===== config.mk =====
export PLATFORM = ihp-sg13g2
export DESIGN_NAME = debug_run_controller
export DESIGN_NICKNAME = d
export VERILOG_FILES = /design/src/rtl/debug_run_controller.sv
export SDC_FILE = /design/constraint.sdc
export NUM_CORES = 1
export LEC_CHECK = 0
export ABC_AREA = 1
export BUFFER_PORTS_ARGS = -buffer_cell sg13g2_buf_1
export CORE_MARGIN = 20
export CORE_UTILIZATION = 51
export DETAILED_ROUTE_END_ITERATION = 16
export HOLD_SLACK_MARGIN = 0.08
export PLACE_DENSITY = 0.93
export SLEW_MARGIN = 10
export SYNTH_ARGS = -nofsm -noshare
export SYNTH_HDL_FRONTEND = slang
export SYNTH_SLANG_ARGS = --single-unit

===== constraint.sdc =====
create_clock -name clk -period 3.2 [get_ports clk]
set_input_delay 0.32 -clock clk [delete_from_list [all_inputs] [get_ports clk]]
set_output_delay 0.32 -clock clk [all_outputs]
set_load 0.1 [all_outputs]

===== src/rtl/debug_run_controller.sv =====
// Debug run controller: free-run / single-step / HALT drain sequencing and GPR dump over valid/ready.
// Define DEBUG_DUMP_CYCLES_EN to append the cycle count (sampled at dump start) as an extra dump word.
module debug_run_controller #(
  parameter int         len          = 32,
  parameter int         NB           = $clog2(len),
  parameter int         N_REGS       = 32,
  parameter int         DRAIN_CYCLES = 4,
  parameter logic [5:0] HALT_OPCODE  = 6'b111111
) (
  input  logic          clk,
  input  logic          reset,
  input  logic          cmd_valid,
  output logic          cmd_ready,
  input  logic [1:0]    cmd_code,
  input  logic [len-1:0] in_instruccion,
  output logic          pipe_enable,
  output logic          dbg_reg_sel,
  output logic [NB-1:0] dbg_read_register,
  input  logic [len-1:0] read_data_1,
  output logic          tx_valid,
  output logic [len-1:0] tx_data,
  input  logic          tx_ready,
  output logic [31:0]   cycle_count,
  output logic          halted,
  output logic          busy
);

  typedef enum logic [2:0] {IDLE, RUN, STEP, DRAIN, DUMP_ADDR, DUMP_SEND} state_t;

  localparam logic [1:0] CMD_RUN  = 2'b00;
  localparam logic [1:0] CMD_STEP = 2'b01;
  localparam logic [1:0] CMD_DUMP = 2'b10;
  localparam logic [1:0] CMD_STOP = 2'b11;

  localparam int CW = (DRAIN_CYCLES < 2) ? 1 : $clog2(DRAIN_CYCLES + 1);
`ifdef DEBUG_DUMP_CYCLES_EN
  localparam int LAST_IDX = N_REGS;
`else
  localparam int LAST_IDX = N_REGS - 1;
`endif
  localparam int IW = (LAST_IDX < 1) ? 1 : $clog2(LAST_IDX + 1);

  state_t          state_q, state_d;
  logic [CW-1:0]   drain_cnt_q, drain_cnt_d;
  logic [IW-1:0]   index_q, index_d;
  logic            halted_q, halted_d;
  logic            pipe_enable_q, pipe_enable_d;
  logic            dbg_reg_sel_q, dbg_reg_sel_d;
  logic [NB-1:0]   dbg_read_register_q, dbg_read_register_d;
  logic            tx_valid_q, tx_valid_d;
  logic [len-1:0]  tx_data_q, tx_data_d;
  logic [31:0]     cycle_count_q, cycle_count_d;
`ifdef DEBUG_DUMP_CYCLES_EN
  logic [31:0]     snap_q, snap_d;
`endif

  logic accept;
  logic is_halt;
  logic start_drain;
  logic unused_instr_bits;

  assign accept            = cmd_valid && cmd_ready;
  assign is_halt           = (in_instruccion[len-1 -: 6] == HALT_OPCODE);
  assign unused_instr_bits = ^in_instruccion[len-7:0];

  always_ff @(posedge clk or posedge reset) begin
    if (reset) begin
      state_q             <= IDLE;
      drain_cnt_q         <= '0;
      index_q             <= '0;
      halted_q            <= 1'b0;
      pipe_enable_q       <= 1'b0;
      dbg_reg_sel_q       <= 1'b0;
      dbg_read_register_q <= '0;
      tx_valid_q          <= 1'b0;
      tx_data_q           <= '0;
      cycle_count_q       <= '0;
`ifdef DEBUG_DUMP_CYCLES_EN
      snap_q              <= '0;
`endif
    end else begin
      state_q             <= state_d;
      drain_cnt_q         <= drain_cnt_d;
      index_q             <= index_d;
      halted_q            <= halted_d;
      pipe_enable_q       <= pipe_enable_d;
      dbg_reg_sel_q       <= dbg_reg_sel_d;
      dbg_read_register_q <= dbg_read_register_d;
      tx_valid_q          <= tx_valid_d;
      tx_data_q           <= tx_data_d;
      cycle_count_q       <= cycle_count_d;
`ifdef DEBUG_DUMP_CYCLES_EN
      snap_q              <= snap_d;
`endif
    end
  end

  always_comb begin
    state_d     = state_q;
    drain_cnt_d = drain_cnt_q;
    index_d     = index_q;
    halted_d    = halted_q;
    start_drain = 1'b0;
    case (state_q)
      IDLE: begin
        if (accept) begin
          case (cmd_code)
            CMD_RUN:  if (!halted_q) state_d = RUN;
            CMD_STEP: if (!halted_q) state_d = STEP;
            CMD_DUMP: begin
              state_d = DUMP_ADDR;
              index_d = '0;
            end
            default:  state_d = IDLE;
          endcase
        end
      end
      // HALT beats a STOP arriving in the same cycle.
      RUN: begin
        if (is_halt) begin
          start_drain = 1'b1;
        end else if (accept && cmd_code == CMD_STOP) begin
          state_d = IDLE;
        end
      end
      STEP: begin
        if (is_halt) begin
          start_drain = 1'b1;
        end else begin
          state_d = IDLE;
        end
      end
      DRAIN: begin
        if (drain_cnt_q <= CW'(1)) begin
          state_d  = IDLE;
          halted_d = 1'b1;
        end else begin
          drain_cnt_d = drain_cnt_q - CW'(1);
        end
      end
      DUMP_ADDR: state_d = DUMP_SEND;
      DUMP_SEND: begin
        if (tx_ready) begin
          if (index_q == IW'(LAST_IDX)) begin
            state_d = IDLE;
          end else begin
            index_d = index_q + IW'(1);
            state_d = DUMP_ADDR;
`ifdef DEBUG_DUMP_CYCLES_EN
            // The cycle-count word needs no register read, so skip DUMP_ADDR.
            if (index_q == IW'(N_REGS - 1)) state_d = DUMP_SEND;
`endif
          end
        end
      end
      default: state_d = IDLE;
    endcase

    if (start_drain) begin
      if (DRAIN_CYCLES == 0) begin
        state_d  = IDLE;
        halted_d = 1'b1;
      end else begin
        state_d     = DRAIN;
        drain_cnt_d = CW'(DRAIN_CYCLES);
      end
    end
  end

  always_comb begin
    cmd_ready           = (state_q == IDLE) || (state_q == RUN);
    busy                = (state_q != IDLE);
    pipe_enable_d       = (state_d == RUN) || (state_d == STEP) || (state_d == DRAIN);
    dbg_reg_sel_d       = (state_d == DUMP_ADDR) || (state_d == DUMP_SEND);
    dbg_read_register_d = dbg_reg_sel_d ? NB'(index_d) : '0;
    tx_valid_d          = (state_d == DUMP_SEND);
    tx_data_d           = tx_data_q;
    if (state_q == DUMP_ADDR) begin
      tx_data_d = read_data_1;
    end
`ifdef DEBUG_DUMP_CYCLES_EN
    else if (state_q == DUMP_SEND && state_d == DUMP_SEND && index_d == IW'(N_REGS)) begin
      tx_data_d = len'(snap_q);
    end
    snap_d = (state_q == IDLE && state_d == DUMP_ADDR) ? cycle_count_q : snap_q;
`endif
    cycle_count_d = (pipe_enable_q && cycle_count_q != 32'hFFFF_FFFF)
                    ? cycle_count_q + 32'd1 : cycle_count_q;
  end

  assign pipe_enable       = pipe_enable_q;
  assign dbg_reg_sel       = dbg_reg_sel_q;
  assign dbg_read_register = dbg_read_register_q;
  assign tx_valid          = tx_valid_q;
  assign tx_data           = tx_data_q;
  assign cycle_count       = cycle_count_q;
  assign halted            = halted_q;

endmodule


==> results of run 1 <==
-- cell type report --
class	count	area (um^2)
Fill cell	646	4890
Sequential cell	83	4066
Multi-Input combinational cell	230	2520
Timing Repair Buffer	159	1179
Clock buffer	17	391.9
Inverter	40	217.7
Clock inverter	13	70.76
-- cells by family after synthesis --
group / Yosys count / synth area share
and+or+nand+nor: 121 / 0.1544
DFF: 83 / 0.5746
AOI/OAI and AO/OA: 52 / 0.06846
buffers and inverters: 49 / 0.06923
muxes: 32 / 0.08205
xor gates and xnor gates: 25 / 0.05128
-- metrics by stage --
step / hold WS (ns) / std cells / area [um^2]
floorplan: 0.2782 / 362 / 7076
global placement: 0.2852 / 501 / 7898
detailed placement: 0.2924 / 501 / 7898
CTS: 0.1633 / 531 / 8361
global route: 0.1463 / 542 / 8446
finish: 0.1788 / 542 / 8446
-- power groups by stage --
| stage | clock (mW) | sequential [mW] | combinational [mW] |
|---|---|---|---|
| after floorplan | 0 | 2.05 | 0.143 |
| final | 0.664 | 1.63 | 0.668 |
| after global placement | 0 | 1.64 | 0.663 |
| after global routing | 0.722 | 1.65 | 0.698 |
| after detailed placement | 0 | 1.65 | 0.672 |
| after CTS | 0.679 | 1.64 | 0.674 |
-- layout by cell type (no fill, tap or decap) --
cell type,n
a21o_1,3
a21oi_1,14
a22oi_1,1
and2_1,3
buf_1,153
buf_2,5
buf_4,1
buf_8,17
dfrbpq_1,83
inv_1,53
mux2_1,32
nand2_1,43
nand2_2,23
nand2b_1,5
nand3_1,8
nand4_1,4
nor2_1,18
nor2b_1,2
nor3_1,5
nor3_2,7
nor4_1,2
o21ai_1,34
or2_2,1
xnor2_1,19
xor2_1,6
-- cell usage after synthesis (6+ instances only) --
cell type,instances
nor2_1,18
nand3_1,8
nor3_2,7
xnor2_1,19
xor2_1,6
dfrbpq_1,83
mux2_1,32
nand2_2,23
nand2_1,43
a21oi_1,14
o21ai_1,34
inv_1,40
-- worst paths after layout --
check	start	to	slack (ns)
worst min-delay path	read_data_1[17]	tx_data[17]	0.18
worst min register to register	drain_cnt_q[0]	drain_cnt_q[0]	0.30
worst max register to register	cycle_count[0]	cycle_count[13]	0.20
min in group asynchronous	reset	cycle_count[13]	0.32
max in group asynchronous	reset	drain_cnt_q[0]	2.17
worst max-delay path	cycle_count[0]	cycle_count[13]	0.20
-- flip-flops by register name, summed over array words and instances, names as in the netlist --
name,cells
dbg_reg_sel,1
tx_data,32
cycle_count,32
index_q,5
state_q,2
tx_valid,1
pipe_enable,1
halted,1
dbg_read_register,5
drain_cnt_q,3
-- what timing repair did --
| item | 4_1_cts | 5_1_grt |
|---|---|---|
| setup buffers | 0 | 11 |
| hold endpoints to repair | 0 | 0 |
| endpoints found under the setup margin | 0 | 32 |
-- layer usage --
layer,global-route usage,up-vias,share of wire,wire length [um]
Metal1,-,1599,-,-
Metal5,0,-,0,0
Metal3,0.1021,86,0.38,5217
Metal4,0.001117,0,0.031,430
Metal2,0.2097,1394,0.59,8088
-- critical path, cell delays in order (launching register included) --
cell      delay, ns
dfrbpq_1       0.23
nand2_2        0.10
nor3_2         0.14
nand4_1        0.14
buf_2          0.12
nor3_2         0.13
nand4_1        0.16
buf_2          0.12
nor3_2         0.14
nand4_1        0.14
buf_2          0.11
nor3_2         0.13
nand3_1        0.19
nor3_2         0.18
nand3_1        0.14
nor3_2         0.16
nand2_2        0.07
nand2_2        0.05
buf_8          0.09
buf_1          0.19
nand2_2        0.07
o21ai_1        0.05
==> impl_metrics.toml, run 1 <==
[setup_path]
path_class = "reg2reg"
rr_worst_depth = 21
endpoint_kind = "flop"
cp-start-kind = "flop"
cp_data_required_time_ns = 3.40
crit_arrival_ns = 3.19
critPathMaxFanout = 8

[sta]
fin_setup_tns_ns = 0
slew_violations = 0
fin_crit_ns = 2.999
setup-violations-final = 0
hold_viol = 0
fin_skew_ns = 0.004438
slew_headroom = 0.8194
drv_fanout = 1
worstMarginPinSlew_ns = 0.4528
fin_ws_ns = 0.2014
fmax_ghz = 0.3335
period_share = 0.9371

[routing]
firstDrtPassIters = 4
routed_wl_um = 13740
vias = 3079
vias_per_cell = 5.681
final_antenna_net_count = 0
dr.first_iter.drc_count = 163
drc_errors = 0
wl_per_cell_um = 25.35

[global_route]
grt_pass1_wl_um = 21090
grtUsageTotal = 0.07499
grt_max_degree = 17
grt_pass1_vias = 3035
antenna_found_initial = 0
grt_overflow = 0

[floorplanning]
coreArea_um2 = 13340
rows = 30
die_y_um = 157.8
io_pins = 145
start_util = 0.5306
die_area_um2 = 24900
well_tap_count = 0
fp.dieW_um = 157.8

[clocking]
cts_resized = 0
clkLatencyLatePin_ns = 0.33
clockBufferDepth = 2
path_clk_slew_ns = 0.04
cts_max_level = 4
cts_root_buf = "buf_4"
clock_sinks = 83
hold_buffers = 0
cts_tree = "done"
numCtsBuffers = 17

[synthesis]
synthTopCellsByArea = "dfrbpq_1, mux2_1, nand2_1, o21ai_1, xnor2_1"
ys_seq_area_frac = 0.5746
synthFlopType = "dfrbpq_1"
avgSynthCellArea_um2 = 19.55
yosysUniqueCellTypes = 24
ys_seq_elements = 83
syn_nets = 432
synth_warnings = 1
yosys.area.top_type_share = 0.5746
syn_area_um2 = 7076
netlist_instances = 362
synth_area_leader_cell = "dfrbpq_1"

[placement]
port_buffers = 118
place_congestion = 0.5572
hpwl_um = 11070
place_ws_ns = 0.09693

[run_status]
failed_checks = "max-fanout violations"
status = "finished with violations"

[power_and_ir_drop]
seqPwrFrac = 0.551
combPwrFrac = 0.225
ir_drop_mv = 2.705
p_leak_nw = 355.3
intPower_mw = 2.102
netSwitchingFraction = 0.2910
cellPowerDensity_nw_per_um2 = 351.1
p_clk_frac = 0.224
fin_total_pwr_mw = 2.965
switchingPower_uw = 863.0

[worst_hold_path]
holdPathStages = 2
worstHoldPathType = "in2reg"

[layout]
antenna_cells = 0
fin_nets = 601
drive_gt1_frac = 0.09963
syn_to_final_growth_pct = 19.36
final_core_util = 0.6333

[job]
drv_cap = 0
No activity file was read; power rests on OpenSTA's default activity.
==> run 2, diff against run 1 <==
--- a/config.mk
+++ b/config.mk
@@ -11,7 +11,7 @@
 export CORE_UTILIZATION = 51
 export DETAILED_ROUTE_END_ITERATION = 16
 export HOLD_SLACK_MARGIN = 0.08
-export PLACE_DENSITY = 0.93
+export PLACE_DENSITY = 0.82
 export SLEW_MARGIN = 10
 export SYNTH_ARGS = -nofsm -noshare
 export SYNTH_HDL_FRONTEND = slang
==> impl_metrics.toml, run 2 (same netlist as run 1, synthesis figures left out) <==
[run_status]
status = "finished with violations"
failed_checks = "max-fanout violations"

[floorplanning]
io_pins = 145
rows = 30
coreArea_um2 = 13340
start_util = 0.5306
die_y_um = 157.8
fp.dieW_um = 157.8
well_tap_count = 0
die_area_um2 = 24900

[sta]
whs_ns = 0.1764
worstMarginPinSlew_ns = 0.4530
slew_violations = 0
slew_headroom = 0.8193
period_share = 0.9370
setup-violations-final = 0
fin_ws_ns = 0.2015
fin_skew_ns = 0.003617
fmax_ghz = 0.3335
fin_crit_ns = 2.998
hold_viol = 0
drv_fanout = 1

[worst_hold_path]
holdPathStages = 2
worstHoldPathType = "in2reg"
holdPathEnd = "tx_data[27]"
min_from = "read_data_1[27]"

[setup_path]
r2r-start = "cycle_count[0]"
cpMostUsedCell = "nor3_2"
reg2reg_slack_ns = 0.20
path_class = "reg2reg"
rr_endpoint = "cycle_count[15]"
rr_worst_depth = 20
crit_arrival_ns = 3.20
cp_data_required_time_ns = 3.40
cp-start-kind = "flop"
cpMaxStageDelayCell = "nand4_1"
cpPeakStageDelay_ns = 0.26
endpoint_kind = "flop"
critPathMaxFanout = 8
path_cells = "nand2_2 > nor3_2 > nand4_1 > nor3_2 > nand4_1 > buf_2 > nor3_2 > nand4_1 > buf_2 > nor3_2 > nand3_1 > nor3_2 > nand3_1 > nor3_2 > nand2_2 > nand2_2 > buf_8 > buf_2 > nand2_2 > o21ai_1"

[routing]
routed_wl_um = 12850
dr.first_iter.drc_count = 101
vias = 2905
final_antenna_net_count = 0
vias_per_cell = 5.400
firstDrtPassIters = 4
wl_per_cell_um = 23.88
drc_errors = 0

[global_route]
metal2_usage = 0.1940
grt_overflow = 0
grt_busiest_layer = "Metal2"
metal4_usage = 0
grt_max_degree = 17
grtUsageTotal = 0.07015
grt_pass1_wl_um = 19400
metal3_usage = 0.09790
antenna_found_initial = 0
grt_pass1_vias = 2852

[layout]
final_common_cell = "buf_1"
final_core_util = 0.6312
nFillCells = 661
final_cell_mix = "buf_1, dfrbpq_1, inv_1"
antenna_cells = 0
drive_gt1_frac = 0.1004
fin_nets = 597
syn_to_final_growth_pct = 18.95
final_area_um2 = 8417

[clocking]
cts_tree = "done"
cts_root_buf = "buf_4"
path_clk_slew_ns = 0.03
clkLatencyLatePin_ns = 0.33
clockBufferDepth = 2
cts_max_level = 4
clock_sinks = 83
numCtsBuffers = 17
hold_buffers = 0

[job]
drv_cap = 0

[placement]
port_buffers = 118
place_ws_ns = 0.06215
placed_area_um2 = 7905
hpwl_um = 10460
place_congestion = 0.5555

[power_and_ir_drop]
fin_total_pwr_mw = 2.957
cellPowerDensity_nw_per_um2 = 351.3
ir_drop_mv = 4.920
p_leak_nw = 353.3
[run 2: area by class of cell]
| cell class | count | area [um^2] | share of cell area |
|---|---|---|---|
| Clock buffer | 17 | 391.9 | 0.04656 |
| Clock inverter | 13 | 70.76 | 0.008407 |
| Inverter | 40 | 217.7 | 0.02587 |
| Multi-Input combinational cell | 230 | 2520 | 0.2994 |
| Sequential cell | 83 | 4066 | 0.4831 |
| Timing Repair Buffer | 155 | 1150 | 0.1367 |
[run 2: critical path, delay by kind of cell, from the launching register on]
kind / cells / cell delay [ns]
DFF: 1 / 0.22
buffers and inverters: 4 / 0.46
and+or+nand+nor: 15 / 2.14
AOI/OAI and AO/OA: 1 / 0.04
[run 2: metrics by stage]
stage,setup TNS [ns],std cells
final,0,538
after global routing,-0.3040,538
after CTS,0,532
after detailed placement,0,502
after global placement,0,502
after floorplan,0,362
[run 2: worst max path at each step]
| stage | start | depth (start not counted) | endpoint |
|---|---|---|---|
| CTS | cycle_count[0] | 17 | cycle_count[1] |
| floorplan | cycle_count[2] | 18 | cycle_count[14] |
| finish | cycle_count[0] | 20 | cycle_count[15] |
| global route | cycle_count[2] | 19 | cycle_count[11] |
| global placement | cycle_count[0] | 18 | cycle_count[15] |
| detailed placement | cycle_count[0] | 17 | cycle_count[1] |
[run 2: report_power, final]
part | total (mW) | internal [mW] | switching [mW]
clock network | 0.660 | 0.389 | 0.272
registers | 1.63 | 1.58 | 0.0504
logic | 0.663 | 0.130 | 0.532
[run 2: repair_timing]
action / CTS / global route
resized for setup: 0 / 1
setup buffers: 0 / 6
endpoints found under the hold margin: 0 / 0
endpoints found under the setup margin: 0 / 30
[run 2: routing by layer]
metal / up-vias / wire (um)
Metal5: - / 0
Metal4: 0 / 272
Metal3: 52 / 4960
Metal2: 1262 / 7614
Metal1: 1591 / -
==> run 3, diff against run 2 <==
--- a/config.mk
+++ b/config.mk
@@ -7,7 +7,7 @@
 export LEC_CHECK = 0
 export ABC_AREA = 1
 export BUFFER_PORTS_ARGS = -buffer_cell sg13g2_buf_1
-export CORE_MARGIN = 20
+export CORE_MARGIN = 22
 export CORE_UTILIZATION = 51
 export DETAILED_ROUTE_END_ITERATION = 16
 export HOLD_SLACK_MARGIN = 0.08
==> constraint.sdc (replaced) <==
create_clock -name clk -period 3.2 [get_ports clk]
set_input_delay 0.32 -clock clk [delete_from_list [all_inputs] [get_ports clk]]
set_output_delay 0.32 -clock clk [all_outputs]
set_load 0.005 [all_outputs]
==> impl_metrics.toml, run 3 (same netlist as run 1, synthesis figures left out) <==
[run_status]
status = "finished with violations"
failed_checks = "max-fanout violations"

[power_and_ir_drop]
seqPwrFrac = 0.641
cellPowerDensity_nw_per_um2 = 302.8
combPwrFrac = 0.098
ir_drop_mv = 5.406
p_clk_frac = 0.260
netSwitchingFraction = 0.1755
switchingPower_uw = 447.3
p_leak_nw = 353.5
fin_total_pwr_mw = 2.549
intPower_mw = 2.101

[routing]
vias_per_cell = 5.330
firstDrtPassIters = 4
vias = 2857
wl_per_cell_um = 24.15
dr.first_iter.drc_count = 103
drc_errors = 0
final_antenna_net_count = 0
routed_wl_um = 12940

[setup_path]
critPathMaxFanout = 8
cpMaxStageDelayCell = "nand4_1"
cp_data_required_time_ns = 3.39
crit_arrival_ns = 3.13
cpPeakStageDelay_ns = 0.24
path_cells = "nand2_2 > nor3_2 > nand4_1 > nor3_2 > nand4_1 > nor3_2 > nand4_1 > nor3_2 > nand3_1 > nor3_2 > nand3_1 > nor3_2 > nand2_2 > nand2_2 > buf_8 > buf_2 > nand2_1 > o21ai_1"
path_class = "reg2reg"
crit_family = "simple AND/OR/NAND/NOR gates"
reg2reg_slack_ns = 0.26
r2r-start = "cycle_count[0]"
endpoint_kind = "flop"
cpMostUsedCell = "nor3_2"
startpoint = "cycle_count[0]"
critPathBufInv = 2
cp-start-kind = "flop"

[global_route]
metal2_usage = 0.1730
grtUsageTotal = 0.06840
grt_pass1_wl_um = 20170
antenna_found_initial = 0
metal4_usage = 0.0003489
grt_max_degree = 17
grt_overflow = 0
grt_busiest_layer = "Metal2"
grt_pass1_vias = 2992
metal3_usage = 0.1079

[floorplanning]
coreArea_um2 = 13340
io_pins = 145
die_area_um2 = 26180
fp.dieW_um = 161.8
rows = 30
start_util = 0.5306
die_y_um = 161.8
well_tap_count = 0

[sta]
fmax_ghz = 0.3406
drv_fanout = 1
slew_headroom = 0.9044
hold_viol = 0
fin_ws_ns = 0.2637
fin_crit_ns = 2.936
slew_violations = 0
worstMarginPinSlew_ns = 0.2397
fin_skew_ns = 0.003312
period_share = 0.9176
setup-violations-final = 0
whs_ns = 0.1754

[worst_hold_path]
worstHoldPathType = "in2reg"
min_from = "read_data_1[16]"

[job]
drv_cap = 0

[placement]
hpwl_um = 10430
port_buffers = 118
place_ws_ns = 0.1499
placed_area_um2 = 7904
place_congestion = 0.5675

[clocking]
cts_resized = 0
clkLatencyLatePin_ns = 0.33
clock_sinks = 83
clockBufferDepth = 2
cts_tree = "done"
cts_max_level = 4
numCtsBuffers = 17
path_clk_slew_ns = 0.04
cts_root_buf = "buf_4"

[layout]
syn_to_final_growth_pct = 18.95
fin_nets = 595
final_common_cell = "buf_1"
antenna_cells = 0
final_cell_mix = "buf_1, dfrbpq_1, inv_1"
drive_gt1_frac = 0.1007
nFillCells = 665
final_area_um2 = 8417
final_core_util = 0.6312
## run 3: repair_timing
item,in CTS,in global routing
setup endpoints to repair,0,27
setup buffers,0,7
hold buffers,0,0
## run 3: worst reg2reg max path, stage delays in order, from the launching register on
cell	delay, ns
dfrbpq_1	0.23
nand2_2	0.10
nor3_2	0.16
nand4_1	0.24
nor3_2	0.17
nand4_1	0.23
nor3_2	0.16
nand4_1	0.22
nor3_2	0.19
nand3_1	0.16
nor3_2	0.10
nand3_1	0.14
nor3_2	0.16
nand2_2	0.07
nand2_2	0.10
buf_8	0.11
buf_2	0.11
nand2_1	0.08
o21ai_1	0.06
## run 3: area by class of cell
cell class / instances / area [um^2] / area share
Sequential cell: 83 / 4066 / 0.4831
Multi-Input combinational cell: 230 / 2520 / 0.2994
Timing Repair Buffer: 153 / 1150 / 0.1367
Clock buffer: 17 / 391.9 / 0.04656
Inverter: 40 / 217.7 / 0.02587
Clock inverter: 13 / 70.76 / 0.008407
## run 3: per-stage QoR
step / TNS, ns / std cells
after global routing: -0.02789 / 536
after detailed placement: 0 / 499
final: 0 / 536
after floorplan: 0 / 362
after CTS: 0 / 529
after global placement: 0 / 499
## run 3: power groups by stage
stage	combinational, mW	clock [mW]	sequential [mW]
final	0.251	0.663	1.63
after global routing	0.283	0.717	1.65
after CTS	0.259	0.680	1.64
after detailed placement	0.259	0	1.65
after global placement	0.250	0	1.65
after floorplan	0.141	0	1.65
## run 3: final timing paths
| check | depth (start not counted) | endpoint |
|---|---|---|
| min in group asynchronous | 2 | drain_cnt_q[1] |
| hold reg to reg | 2 | cycle_count[7] |
| max in group asynchronous | 5 | tx_data[14] |
| setup reg to reg | 18 | cycle_count[2] |
| setup / recovery | 18 | cycle_count[2] |
| hold / removal | 2 | tx_data[16] |
## run 3: layer usage
metal	share of wire	wire [um]
Metal5	0	0
Metal4	0.0059	76
Metal3	0.44	5654
Metal2	0.56	7213
